### src/rtl/cc_pkg.sv
// Shared constants and packet FSM state encoding for the packet transmitter.
package cc_pkg;

  // Width of the frame RAM byte address.
  localparam int ADDR_W = 12;

  // Two-byte preamble that lets the receiver find the start of a packet.
  localparam logic [7:0] SYNC0 = 8'hFF;
  localparam logic [7:0] SYNC1 = 8'h00;

  // Packet sequencer states, in transmission order.
  typedef enum logic [2:0] {
    ST_IDLE    = 3'd0,
    ST_SYNC0   = 3'd1,
    ST_SYNC1   = 3'd2,
    ST_SEQ     = 3'd3,
    ST_PAYLOAD = 3'd4,
    ST_CSUM    = 3'd5,
    ST_DONE    = 3'd6
  } state_t;

endpackage

### src/rtl/cc_byte_ser.sv
// UART 8N1 byte serializer: start bit, 8 data bits LSB first, stop bit,
// each bit held for BAUD_DIV clocks. The line idles high.
//
// Handshake: 'load' is a one-clock strobe that captures 'value' and starts
// the start bit on the next clock. The owner may pulse 'load' while the
// serializer is idle, or in the same clock that 'byte_end' is high (the last
// clock of the stop bit), which gives back-to-back bytes with no idle gap.
// 'byte_end' is a combinational one-clock pulse.
module cc_byte_ser #(
  parameter int BAUD_DIV = 16
) (
  input  logic       clock,
  input  logic       reset,
  input  logic       load,
  input  logic [7:0] value,
  output logic       tx,
  output logic       byte_end
);

  localparam int CW = (BAUD_DIV > 2) ? $clog2(BAUD_DIV) : 1;
  localparam logic [CW-1:0] BAUD_LAST = CW'(BAUD_DIV - 1);

  logic [CW-1:0] baud_cnt;
  logic [3:0]    bit_idx;   // 0 = start, 1..8 = data, 9 = stop
  logic [7:0]    shreg;
  logic          running;

  assign byte_end = running && (baud_cnt == BAUD_LAST) && (bit_idx == 4'd9);

  // Bit timing and line drive; a load always restarts at a fresh start bit.
  always_ff @(posedge clock) begin
    if (!reset) begin
      tx       <= 1'b1;
      running  <= 1'b0;
      baud_cnt <= '0;
      bit_idx  <= '0;
      shreg    <= '0;
    end else if (load) begin
      tx       <= 1'b0;
      running  <= 1'b1;
      baud_cnt <= '0;
      bit_idx  <= '0;
      shreg    <= value;
    end else if (running) begin
      if (baud_cnt == BAUD_LAST) begin
        baud_cnt <= '0;
        if (bit_idx == 4'd9) begin
          running <= 1'b0;
          tx      <= 1'b1;
        end else begin
          bit_idx <= bit_idx + 4'd1;
          if (bit_idx == 4'd8) tx <= 1'b1;
          else                 tx <= shreg[bit_idx[2:0]];
        end
      end else begin
        baud_cnt <= baud_cnt + CW'(1);
      end
    end
  end

endmodule

### src/rtl/cc_packet_tx.sv
// Packet transmitter: on a RDY rising edge sends SYNC0, SYNC1, SEQ, the
// payload bytes read from the frame RAM, then an 8-bit additive checksum,
// all back to back over a UART 8N1 line.
module cc_packet_tx import cc_pkg::*; #(
  parameter int PKT_BYTES = 2048,
  parameter int BAUD_DIV  = 16
) (
  input  logic              clock,
  input  logic              reset,
  input  logic              RDY,
  output logic [ADDR_W-1:0] rdaddress,
  input  logic [7:0]        data,
  output logic              tx,
  output logic              busy,
  output logic              done,
  output logic              overrun,
  output state_t            fsm_state
);

  localparam logic [ADDR_W-1:0] LAST = ADDR_W'(PKT_BYTES - 1);

  state_t            state;
  state_t            state_next;
  logic              rdy_q;
  logic              rdy_edge;
  logic              ser_load;
  logic [7:0]        ser_value;
  logic              byte_end;
  logic [7:0]        seq;
  logic [7:0]        csum;
  logic [ADDR_W-1:0] byte_cnt;   // index of the payload byte on the line
  logic              last_byte;

  assign rdy_edge  = RDY && !rdy_q;
  assign last_byte = (byte_cnt == LAST);
  assign busy      = (state != ST_IDLE) && (state != ST_DONE);
  assign done      = (state == ST_DONE);
  assign fsm_state = state;

  cc_byte_ser #(.BAUD_DIV(BAUD_DIV)) u_ser (
    .clock    (clock),
    .reset    (reset),
    .load     (ser_load),
    .value    (ser_value),
    .tx       (tx),
    .byte_end (byte_end)
  );

  // Packet state register.
  always_ff @(posedge clock) begin
    if (!reset) state <= ST_IDLE;
    else        state <= state_next;
  end

  // Next state and the byte handed to the serializer at each byte boundary.
  always_comb begin
    state_next = state;
    ser_load   = 1'b0;
    ser_value  = SYNC0;
    case (state)
      ST_IDLE: begin
        if (rdy_edge) begin
          ser_load   = 1'b1;
          ser_value  = SYNC0;
          state_next = ST_SYNC0;
        end
      end
      ST_SYNC0: begin
        if (byte_end) begin
          ser_load   = 1'b1;
          ser_value  = SYNC1;
          state_next = ST_SYNC1;
        end
      end
      ST_SYNC1: begin
        if (byte_end) begin
          ser_load   = 1'b1;
          ser_value  = seq;
          state_next = ST_SEQ;
        end
      end
      ST_SEQ: begin
        if (byte_end) begin
          ser_load   = 1'b1;
          ser_value  = data;
          state_next = ST_PAYLOAD;
        end
      end
      ST_PAYLOAD: begin
        if (byte_end) begin
          ser_load = 1'b1;
          if (last_byte) begin
            ser_value  = csum;
            state_next = ST_CSUM;
          end else begin
            ser_value  = data;
          end
        end
      end
      ST_CSUM: begin
        if (byte_end) state_next = ST_DONE;
      end
      ST_DONE: state_next = ST_IDLE;
      default: state_next = ST_IDLE;
    endcase
  end

  // RDY edge register, sequence number, checksum, RAM address prefetch and
  // the sticky overrun flag. The RAM address always runs one byte ahead of
  // the byte being loaded and saturates on the final payload address.
  always_ff @(posedge clock) begin
    if (!reset) begin
      rdy_q     <= RDY;
      seq       <= '0;
      csum      <= '0;
      byte_cnt  <= '0;
      rdaddress <= '0;
      overrun   <= 1'b0;
    end else begin
      rdy_q <= RDY;
      if (rdy_edge && (state != ST_IDLE)) overrun <= 1'b1;
      case (state)
        ST_IDLE: begin
          if (rdy_edge) begin
            csum     <= '0;
            byte_cnt <= '0;
          end
        end
        ST_SEQ: begin
          if (byte_end) begin
            csum     <= data;
            byte_cnt <= '0;
            if (rdaddress != LAST) rdaddress <= rdaddress + ADDR_W'(1);
          end
        end
        ST_PAYLOAD: begin
          if (byte_end && !last_byte) begin
            csum     <= csum + data;
            byte_cnt <= byte_cnt + ADDR_W'(1);
            if (rdaddress != LAST) rdaddress <= rdaddress + ADDR_W'(1);
          end
        end
        ST_CSUM: begin
          if (byte_end) seq <= seq + 8'd1;
        end
        ST_DONE: begin
          rdaddress <= '0;
          byte_cnt  <= '0;
        end
        default: ;
      endcase
    end
  end

endmodule

### config.mk
export PLATFORM = asap7
export DESIGN_NAME = cc_packet_tx
export DESIGN_NICKNAME = d
export VERILOG_FILES = /design/src/rtl/cc_pkg.sv /design/src/rtl/cc_byte_ser.sv /design/src/rtl/cc_packet_tx.sv
export SDC_FILE = /design/constraint.sdc
export NUM_CORES = 1
export LEC_CHECK = 0
export BUFFER_PORTS_ARGS = -buffer_cell BUFx3_ASAP7_75t_R
export CAP_MARGIN = 0
export CORE_MARGIN = 1.5
export CORE_UTILIZATION = 60
export CORNER = BC
export DETAILED_ROUTE_END_ITERATION = 12
export GPL_ROUTABILITY_DRIVEN = 0
export MAX_ROUTING_LAYER = M5
export PLACE_DENSITY_LB_ADDON = 0.2
export RECOVER_POWER = 50
export SLEW_MARGIN = 20
export SYNTH_ARGS = -nofsm -noshare
export SYNTH_HDL_FRONTEND = slang
export SYNTH_HIERARCHICAL = 1
export SYNTH_MINIMUM_KEEP_SIZE = 0
export SYNTH_SLANG_ARGS = --single-unit
### constraint.sdc
# times in ps, capacitances in fF
create_clock -name clock -period 385 [get_ports clock]
set_clock_uncertainty 15 [all_clocks]
set_input_delay 77 -clock clock [delete_from_list [all_inputs] [get_ports clock]]
set_output_delay 77 -clock clock [all_outputs]
set_load 2 [all_outputs]
==> flow_metrics.env, run 1 <==
export IMPL_status="complete, no violations"
export IMPL_cts_htree_levels=3
export IMPL_fp_row_count=36
export IMPL_overflow=0
export IMPL_clock_sinks=63
export IMPL_drv_cap=0
export IMPL_grt_setup_unrepaired="no"
export IMPL_p_leak_uw=0.0421
export IMPL_cts_hold_buf=0
export IMPL_dp_cells=587
export IMPL_place_hpwl_um=797
export IMPL_worst_slew_pin_slew_ps=128
export IMPL_n_antenna_cell=0
export IMPL_drt_iter0_markers=146
export IMPL_slew_headroom_pct=59.9
export IMPL_end_kind="output port"
export IMPL_drtPass1Iterations=4
export IMPL_path_max_fanout=15
export IMPL_root_buffer="BUFx2"
export IMPL_worstHoldPathCells=1
export IMPL_grt_pass1_wl_um=1860
export IMPL_grt_use_total_pct=10.7
export IMPL_hold_viol=0
export IMPL_finalSetupViolCount=0
export IMPL_nets=538
export IMPL_fin_cells=603
export IMPL_fin_crit_ps=359
export IMPL_die_area_um2=169
export IMPL_clk_pin_slew_ps=27
export IMPL_num_io_pins=30
export IMPL_coreArea_um2=96.6
export IMPL_multi_input_area_um2=36.3
export IMPL_synth_seq_cells=63
export IMPL_synthFlopType="DFFHQNx1"
export IMPL_r2r_start="fsm_state[1]"
export IMPL_hold_start="RDY"
export IMPL_regArea_um2=18.4
export IMPL_max_freq_mhz=2780
export IMPL_num_vias=4574
export IMPL_critPathArrivalTime_ps=267
export IMPL_area_delta_synth_final_pct=7.27
export IMPL_portBuffers=29
export IMPL_cts_resized=0
export IMPL_die_y_um=13.0
export IMPL_cts_setup_buffers=0
export IMPL_slew_violations=0
export IMPL_insertion_delay_ps=47
export IMPL_critPathLaunchType="flip-flop"
export IMPL_grt_pass1_vias=4244
export IMPL_ys_seq_area_share_pct=30.6
export IMPL_reg2reg_depth=7
export IMPL_crit_start="fsm_state[0]"
export IMPL_vias_per_cell=7.59
export IMPL_peakVddDrop_mv=3.75
export IMPL_ys_async_sr_fraction_pct=0
export IMPL_ys_types=43
export IMPL_hold_class="in -> reg"
export IMPL_setup_tns_ps=0
export IMPL_drcViolationCount=0
export IMPL_yosysWarningCount=33
export IMPL_critPathKind="reg -> out"
export IMPL_synth_nets=522
export IMPL_powerDensity_nw_per_um2=10200
export IMPL_netlist_instances=510
export IMPL_ant_nets=0
export IMPL_wl_um=1130
export IMPL_die_w_um=13.0
export IMPL_cp_data_required_time_ps=293
export IMPL_cts_buffers_inserted=9
export IMPL_cts_tree="done"
export IMPL_num_fill_cells=541
export IMPL_clockBufferDepth=2
export IMPL_start_util_pct=62.1
export IMPL_wire_per_inst_um=1.87
export IMPL_syn_cell_area_um2=60.0
export IMPL_grt_start_max_net_pins=67
export IMPL_drive_gt1_share_pct=32.2
export IMPL_timing_final_crit_share_pct=93.3
export IMPL_syn_avg_cell_area_um2=0.118
## Yosys cell counts, types with 8 or more instances
cell type | count | area share (%)
AND4x1 | 10 | 1.7
AND3x1 | 37 | 5.4
INVx1 | 69 | 5.0
AND2x2 | 29 | 4.2
AO22x1 | 13 | 2.8
NOR2x1 | 11 | 1.6
OAI21x1 | 8 | 1.6
BUFx2 | 23 | 2.8
DFFHQNx1 | 63 | 31
OA211x2 | 30 | 5.8
AO21x1 | 44 | 6.4
OA21x2 | 26 | 4.4
NAND2x1 | 42 | 6.1
OR3x1 | 17 | 2.5
## flip-flops by register name, indices dropped and copies added, names as in the netlist, 3 cells and up
| register | cells |
|---|---|
| u_ser/bit_idx | 4 |
| csum | 8 |
| byte_cnt | 12 |
| seq | 8 |
| rdaddress | 12 |
| u_ser/shreg | 8 |
| u_ser/baud_cnt | 4 |
| fsm_state | 3 |
## metrics by stage
step / hold slack, ps / utilization, % / setup WS, ps / instance area, um2 / total power (uW)
6_report: 14.9 / 66.6 / 25.7 / 64.3 / 656
3_3_place_gp: 30.3 / 64.9 / 55.3 / 62.7 / 453
4_1_cts: 12.6 / 67.0 / 32.5 / 64.7 / 658
3_5_place_dp: 30.7 / 64.9 / 48.9 / 62.7 / 455
2_1_floorplan: 27.8 / - / 61.5 / 60.0 / 437
5_1_grt: 13.3 / 66.6 / 13.9 / 64.3 / 673
## cell families (layout without fill, tap and decap cells)
family                     after synthesis  in the layout  share of synthesized area, %
DFF                                     63             63                          30.6
and+or+nand+nor                        188            188                          29.7
buffers and inverters                   97            118                          8.75
xor gates and xnor gates                11             11                          2.94
AOI/OAI and AO/OA                      147            147                          26.9
adders and majority gates                4              4                         0.997
## path summary, 6_finish.rpt
check / endpoint / slack, ps
worst max-delay path: busy / 26
worst min register to register: byte_cnt[11] / 32
worst max register to register: rdaddress[10] / 30
worst min-delay path: rdy_q / 15
## layer usage
layer	GRT usage (%)	vias up	wire length, um
M7	-	-	0
M6	-	0	0
M5	1.91	0	21
M4	2.10	30	103
M3	16.9	257	560
M2	19.0	2456	443
M1	-	1831	-
## worst max-delay path: stages (launching register included)
cell      delay (ps)
DFFHQNx1          66
INVx1             15
BUFx2             30
OR3x1             48
INVx1             29
NOR2x1            14
BUFx3             16
## cell usage in the layout (no fill, tap or decap), drive strengths merged, types with 21 or more instances in the layout
master  netlist  routed
DFFHQN       63      63
INV          69      71
AND2         30      30
BUF          28      47
AO21         46      46
NAND2        43      43
OA21         26      26
AND3         41      41
OR3          21      21
OA211        30      30
## area by class of cell
cell class              instances  area share [%]
repair buffers                 33            4.03
clock inverters                 2           0.295
flip-flops and latches         63            28.6
well taps                      72            3.26
clock buffers                  14            2.72
inverters                      69            4.69
multi-input cells             350            56.4
## power by group
group | internal [uW] | switching, uW | total, uW | leakage, uW
Combinational | 82.3 | 77.6 | 160 | 0.0302
Sequential | 266 | 18.7 | 285 | 0.0103
Clock | 114 | 97.5 | 211 | 0.00158
Note: power is estimated with default switching activity, not from simulation.
==> inputs of run 2 (changes only) <==
SYNTH_HIERARCHICAL = unset   (was 1)
SYNTH_MINIMUM_KEEP_SIZE = unset   (was 0)
==> run 2 against run 1 <==
  * Worst hold slack better by 0.14 ps
  * Critical path depth fell by 1
  * First-iteration DRC count grew 34%
  * Maximum frequency increased by 13%
  * Power down 9.3%
  * Highest routed layer unchanged
  * Clock power rose by 2%
  * Sequential power decreased by 5%
  * Routed wire length is 6.8% lower
  * Largest power group unchanged
  * Critical path type unchanged
  * Flip-flop and latch count is the same
  * Count of clock-buffer cells in the layout did not move
  * Core utilization grew 0.15 points
  * Register-to-register slack better by 52 ps
==> flow_metrics.env, run 2 <==
export IMPL_place_ws_ps=82.7
export IMPL_nets=512
export IMPL_ant_nets=0
export IMPL_grt_pass1_vias=3923
export IMPL_synth_top_area_cell="DFFHQNx1"
export IMPL_hold_class="in -> reg"
export IMPL_finalSetupViolCount=0
export IMPL_layout_setup_ws_ps=66.5
export IMPL_reg2reg_depth=7
export IMPL_root_buffer="BUFx2"
export IMPL_crit_chain="NOR2x1, NAND2x1, INVx1, NOR2x1, BUFx3"
export IMPL_slew_violations=0
export IMPL_syn_avg_cell_area_um2=0.118
export IMPL_cp_data_required_time_ps=293
export IMPL_ys_types=40
export IMPL_num_io_pins=30
export IMPL_grt_start_max_net_pins=69
export IMPL_critPathKind="reg -> out"
export IMPL_hold_viol=0
export IMPL_drtPass1Iterations=4
export IMPL_cts_hold_buf=0
export IMPL_worstHoldPathCells=1
export IMPL_drv_cap=0
export IMPL_cts_tree="done"
export IMPL_grt_use_total_pct=10.2
export IMPL_path_max_fanout=13
export IMPL_clock_sinks=63
export IMPL_synthFlopType="DFFHQNx1"
export IMPL_cts_setup_buffers=0
export IMPL_wl_um=1050
export IMPL_finalPower_uw=595
export IMPL_drcViolationCount=0
export IMPL_clockBufferDepth=2
export IMPL_yosysWarningCount=1
export IMPL_drt_iter0_markers=195
export IMPL_vias_per_cell=7.54
export IMPL_coreArea_um2=92.4
export IMPL_syn_cell_area_um2=57.5
export IMPL_synth_nets=499
export IMPL_top_regs="byte_cnt: 12 flops, rdaddress: 12 flops"
export IMPL_wire_per_inst_um=1.83
export IMPL_synth_seq_cells=63
export IMPL_critPathLaunchType="flip-flop"
export IMPL_insertion_delay_ps=46
export IMPL_cpMostUsedCell="NOR2x1"
export IMPL_critPathArrivalTime_ps=227
export IMPL_slew_headroom_pct=50.0
export IMPL_peakVddDrop_mv=4.76
export IMPL_fp_row_count=35
export IMPL_hold_start="RDY"
export IMPL_ys_seq_area_share_pct=31.9
export IMPL_place_hpwl_um=755
export IMPL_die_w_um=12.8
export IMPL_final_util_pct=66.8
export IMPL_grt_pass1_wl_um=1750
export IMPL_synth_common_cells="INVx1 (72), DFFHQNx1 (63), AND3x1 (54), AO21x1 (43), NAND2x1 (35)"
export IMPL_powerDensity_nw_per_um2=9660
export IMPL_drive_gt1_share_pct=26.1
export IMPL_synth_top_area_share_pct=31.9
export IMPL_netlist_instances=487
export IMPL_cp_slowest_cell="DFFHQNx1"
export IMPL_portBuffers=29
export IMPL_yosysMostFrequentCell="INVx1"
export IMPL_p_leak_uw=0.0387
export IMPL_cts_resized=0
export IMPL_die_area_um2=164
export IMPL_clk_pin_slew_ps=25
export IMPL_setup_tns_ps=0
export IMPL_final_cell_mix="INVx1 (72), DFFHQNx1 (63), AND3x1 (54), AO21x1 (43), NAND2x1 (35)"
export IMPL_end_kind="output port"
export IMPL_cpPeakStageDelay_ps=66
export IMPL_cts_htree_levels=3
export IMPL_r2r_start="u_ser.running"
export IMPL_die_y_um=12.8
export IMPL_start_util_pct=62.3
export IMPL_yosys_top_cells_area="DFFHQNx1 (32%), AND3x1 (8.2%), AO21x1 (6.5%)"
export IMPL_overflow=0
export IMPL_n_antenna_cell=0
export IMPL_num_vias=4334
export IMPL_cts_buffers_inserted=9
export IMPL_crit_start="fsm_state[2]"
export IMPL_layout_commonest_cell="INVx1"
export IMPL_timing_final_crit_share_pct=82.7
export IMPL_max_freq_mhz=3140
export IMPL_area_delta_synth_final_pct=7.17
export IMPL_worst_slew_pin_slew_ps=160
export IMPL_grt_setup_unrepaired="no"
export IMPL_ys_async_sr_fraction_pct=0
export IMPL_status="complete, no violations"
export IMPL_fin_crit_ps=319
-- run 2: worst paths after layout --
check / slack (ps) / endpoint
hold reg to reg: 29 / rdaddress[11]
hold / removal: 15 / rdy_q
setup / recovery: 66 / busy
setup reg to reg: 82 / byte_cnt[10]
-- run 2: power breakdown --
part	internal, uW	total, uW	switching, uW
logic	51.8	107	55.5
clock network	119	216	97.2
registers	259	272	13.1
total	430	595	166
-- run 2: logic make-up (layout without fill, tap and decap cells) --
family,after synthesis,after routing,synth area share [%]
compound gates,130,130,25.5
xor+xnor,13,13,3.65
fa+ha+maj,6,6,1.50
buf+inv,102,120,9.66
flops,63,63,31.9
simple gates,173,173,27.8
-- run 2: area by class of cell --
| type | count | area (um2) |
|---|---|---|
| inverter | 73 | 3.21 |
| timing repair buffer | 31 | 2.43 |
| clock buffer | 14 | 1.84 |
| tap | 70 | 2.04 |
| multi-input combinational | 322 | 33.6 |
| sequential | 63 | 18.4 |
| clock inverter | 2 | 0.175 |
| fill | 501 | 30.7 |
-- run 2: worst max-delay path, delay by kind of cell (launching register included) --
kind | cells | cell delay [ps]
buf+inv | 2 | 41
flops | 1 | 66
simple gates | 3 | 71
-- run 2: through the flow --
stage	std cells	cell area, um2	hold WS, ps
floorplan	487	57.5	26.4
global placement	559	59.9	28.2
detailed placement	559	59.9	28.5
CTS	575	62.0	13.2
global route	575	61.7	12.5
finish	575	61.7	15.1
-- run 2: layer usage --
layer / share of wire (%) / vias to the layer above / routed length [um] / track usage [%]
M3: 48 / 247 / 505 / 15.3
M1: - / 1728 / - / -
M5: 2.7 / 0 / 28 / 2.26
M2: 41 / 2327 / 433 / 19.0
M6: 0 / 0 / 0 / -
M4: 8.1 / 32 / 85 / 1.74
M7: 0 / - / 0 / -
==> inputs of run 3 (changes only) <==
ABC_AREA = 1   (was unset)
CORE_UTILIZATION = 56   (was 60)
clock period = 290 ps   (was 385 ps; I/O delays follow)
==> run 3 against run 2 <==
  * Area after synthesis rose by 25%
  * Die area increased by 26%
  * Non-clock buffer count up 7
  * Register-to-register slack worse by 68 ps
  * First-iteration DRC count is 51% lower
==> flow_metrics.env, run 3 <==
export IMPL_worst_slew_pin_slew_ps=123
export IMPL_syn_avg_cell_area_um2=0.123
export IMPL_finalSetupViolCount=0
export IMPL_critPathArrivalTime_ps=204
export IMPL_vias_per_cell=6.93
export IMPL_fin_crit_ps=277
export IMPL_ys_seq_area_share_pct=25.5
export IMPL_p_leak_uw=0.0491
export IMPL_ys_types=38
export IMPL_peakVddDrop_mv=11.8
export IMPL_layout_commonest_cell="INVx1"
export IMPL_synth_top_area_share_pct=25.5
export IMPL_n_antenna_cell=0
export IMPL_dp_cells=679
export IMPL_setup_tns_ps=0
export IMPL_r2r_end="rdaddress[4]"
export IMPL_drtPass1Iterations=3
export IMPL_crit_end="busy"
export IMPL_design_area_um2=77.1
export IMPL_fin_cells=696
export IMPL_wl_um=1280
export IMPL_overflow=0
export IMPL_synth_seq_cells=63
export IMPL_end_kind="output port"
export IMPL_reg2reg_depth=8
export IMPL_start_util_pct=57.6
export IMPL_drcViolationCount=0
export IMPL_status="complete, no violations"
export IMPL_die_y_um=14.3
export IMPL_crit_start="fsm_state[2]"
export IMPL_grt_setup_unrepaired="no"
export IMPL_yosysWarningCount=1
export IMPL_top_regs="byte_cnt: 12 flops, rdaddress: 12 flops"
export IMPL_netlist_instances=584
export IMPL_slew_headroom_pct=61.6
export IMPL_syn_cell_area_um2=72.0
export IMPL_grt_start_max_net_pins=24
export IMPL_cts_buffers_inserted=9
export IMPL_cts_htree_levels=3
export IMPL_root_buffer="BUFx4"
export IMPL_r2r_start="u_ser.bit_idx[0]"
export IMPL_hold_viol=0
export IMPL_insertion_delay_ps=48
export IMPL_critPathKind="reg -> out"
export IMPL_path_max_fanout=11
export IMPL_synthFlopType="DFFHQNx1"
export IMPL_num_io_pins=30
export IMPL_drive_gt1_share_pct=24.1
export IMPL_grt_use_m2_pct=18.3
export IMPL_timing_final_crit_share_pct=95.5
export IMPL_cp_data_required_time_ps=217
export IMPL_top_usage_layer="M2"
export IMPL_critPathLaunchType="flip-flop"
export IMPL_placed_cell_area_um2=75.0
export IMPL_synth_nets=596
export IMPL_yosysMostFrequentCell="INVx1"
export IMPL_clk_pin_slew_ps=17
export IMPL_fp_row_count=41
export IMPL_wire_per_inst_um=1.84
export IMPL_grt_use_m4_pct=2.39
export IMPL_cts_setup_buffers=0
export IMPL_place_hpwl_um=977
export IMPL_clockBufferDepth=2
export IMPL_layout_setup_ws_ps=13.0
export IMPL_final_cell_mix="INVx1 (69), DFFHQNx1 (62), OAI21x1 (60), NOR2x1 (59), NAND2x1 (57)"
export IMPL_place_ws_ps=28.1
export IMPL_drt_iter0_markers=96
export IMPL_max_freq_mhz=3610
export IMPL_grt_pass1_vias=4498
export IMPL_ant_nets=0
export IMPL_num_fill_cells=690
export IMPL_slew_violations=0
export IMPL_grt_use_m3_pct=15.2
export IMPL_synth_common_cells="INVx1 (66), DFFHQNx1 (63), OAI21x1 (60), NOR2x1 (58), NAND2x1 (56)"
export IMPL_grt_use_total_pct=10.2
export IMPL_hold_class="in -> reg"
export IMPL_die_w_um=14.3
export IMPL_ys_async_sr_fraction_pct=0
export IMPL_drv_cap=0
export IMPL_grt_pass1_wl_um=2130
export IMPL_num_vias=4820
export IMPL_cts_tree="done"
export IMPL_nets=621
export IMPL_synth_top_area_cell="DFFHQNx1"
export IMPL_r2r_slack_ps=13
export IMPL_clock_sinks=63
export IMPL_yosys_top_cells_area="DFFHQNx1 (26%), OAI21x1 (9.7%), AOI21x1 (8.6%)"
export IMPL_portBuffers=29
export IMPL_coreArea_um2=125
export IMPL_die_area_um2=206
export IMPL_powerDensity_nw_per_um2=20200
export IMPL_area_delta_synth_final_pct=7.13
## run 3: cell count changes after synthesis, moves of 16 or more
cell     previous run  this run
AOI21x1             2        53
AND3x1             54        24
NOR2x2              0        16
OA211x2            22         5
OR3x1              18         0
OAI21x1            15        60
NAND3x1             1        30
NOR2x1             12        58
NAND2x1            35        56
## run 3: power breakdown
group          switching [uW]  leakage (uW)  internal (uW)
registers                63.9        0.0103            415
clock network             131       0.00215            215
logic                     459        0.0366            273
## run 3: worst min-delay path by stage
stage,to,cells after the start,slack (ps),from
floorplan,u_ser.shreg[4],2,28,u_ser.shreg[4]
global placement,u_ser.shreg[4],2,31,u_ser.shreg[4]
detailed placement,u_ser.shreg[4],2,31,u_ser.shreg[4]
CTS,rdy_q,2,6,RDY
global route,rdy_q,2,5,RDY
finish,rdy_q,2,9,RDY
## run 3: stage by stage
stage	util, %	hold WS (ps)	total power (uW)
floorplan	-	28.3	1190
global placement	60.1	30.6	1230
detailed placement	60.1	31.0	1230
CTS	62.1	5.79	1570
global route	61.7	5.43	1610
finish	61.7	9.08	1560
## run 3: layer usage
| layer | share of wire [%] | wire (um) | vias up |
|---|---|---|---|
| M1 | - | - | 1953 |
| M2 | 42 | 544 | 2666 |
| M3 | 49 | 625 | 172 |
| M4 | 6.6 | 84 | 29 |
| M5 | 2.2 | 28 | 0 |
| M6 | 0 | 0 | 0 |
| M7 | 0 | 0 | - |
## run 3: area by class of cell
type | instances | area, um2 | share of cell area (%)
Sequential cell | 63 | 18.4 | 23.8
Clock buffer | 14 | 2.29 | 2.97
Multi-Input combinational cell | 418 | 46.9 | 60.9
Tap cell | 82 | 2.39 | 3.10
Inverter | 79 | 3.82 | 4.95
Clock inverter | 2 | 0.146 | 0.189
Timing Repair Buffer | 38 | 3.15 | 4.08
## run 3: kinds of logic (layout without fill, tap and decap cells)
kind of cell,after synthesis,after routing,synth area share (%)
buffers and inverters,103,133,9.03
adders and majority gates,1,1,0.284
and+or+nand+nor,228,228,34.4
DFF,63,63,25.5
xor gates and xnor gates,19,19,4.23
AOI/OAI and AO/OA,170,170,26.6
## run 3: critical path, stage by stage (launching register included)
cell and delay [ps]:
DFFHQNx2 58, INVx5 17, AND3x1 25, BUFx3 26, NOR2x1 13, BUFx3 16
## run 3: what timing repair did
item	CTS	global route
hold buffers	1	0
gates resized for setup	0	1
endpoints found under the setup margin	0	1
endpoints found under the hold margin	1	0
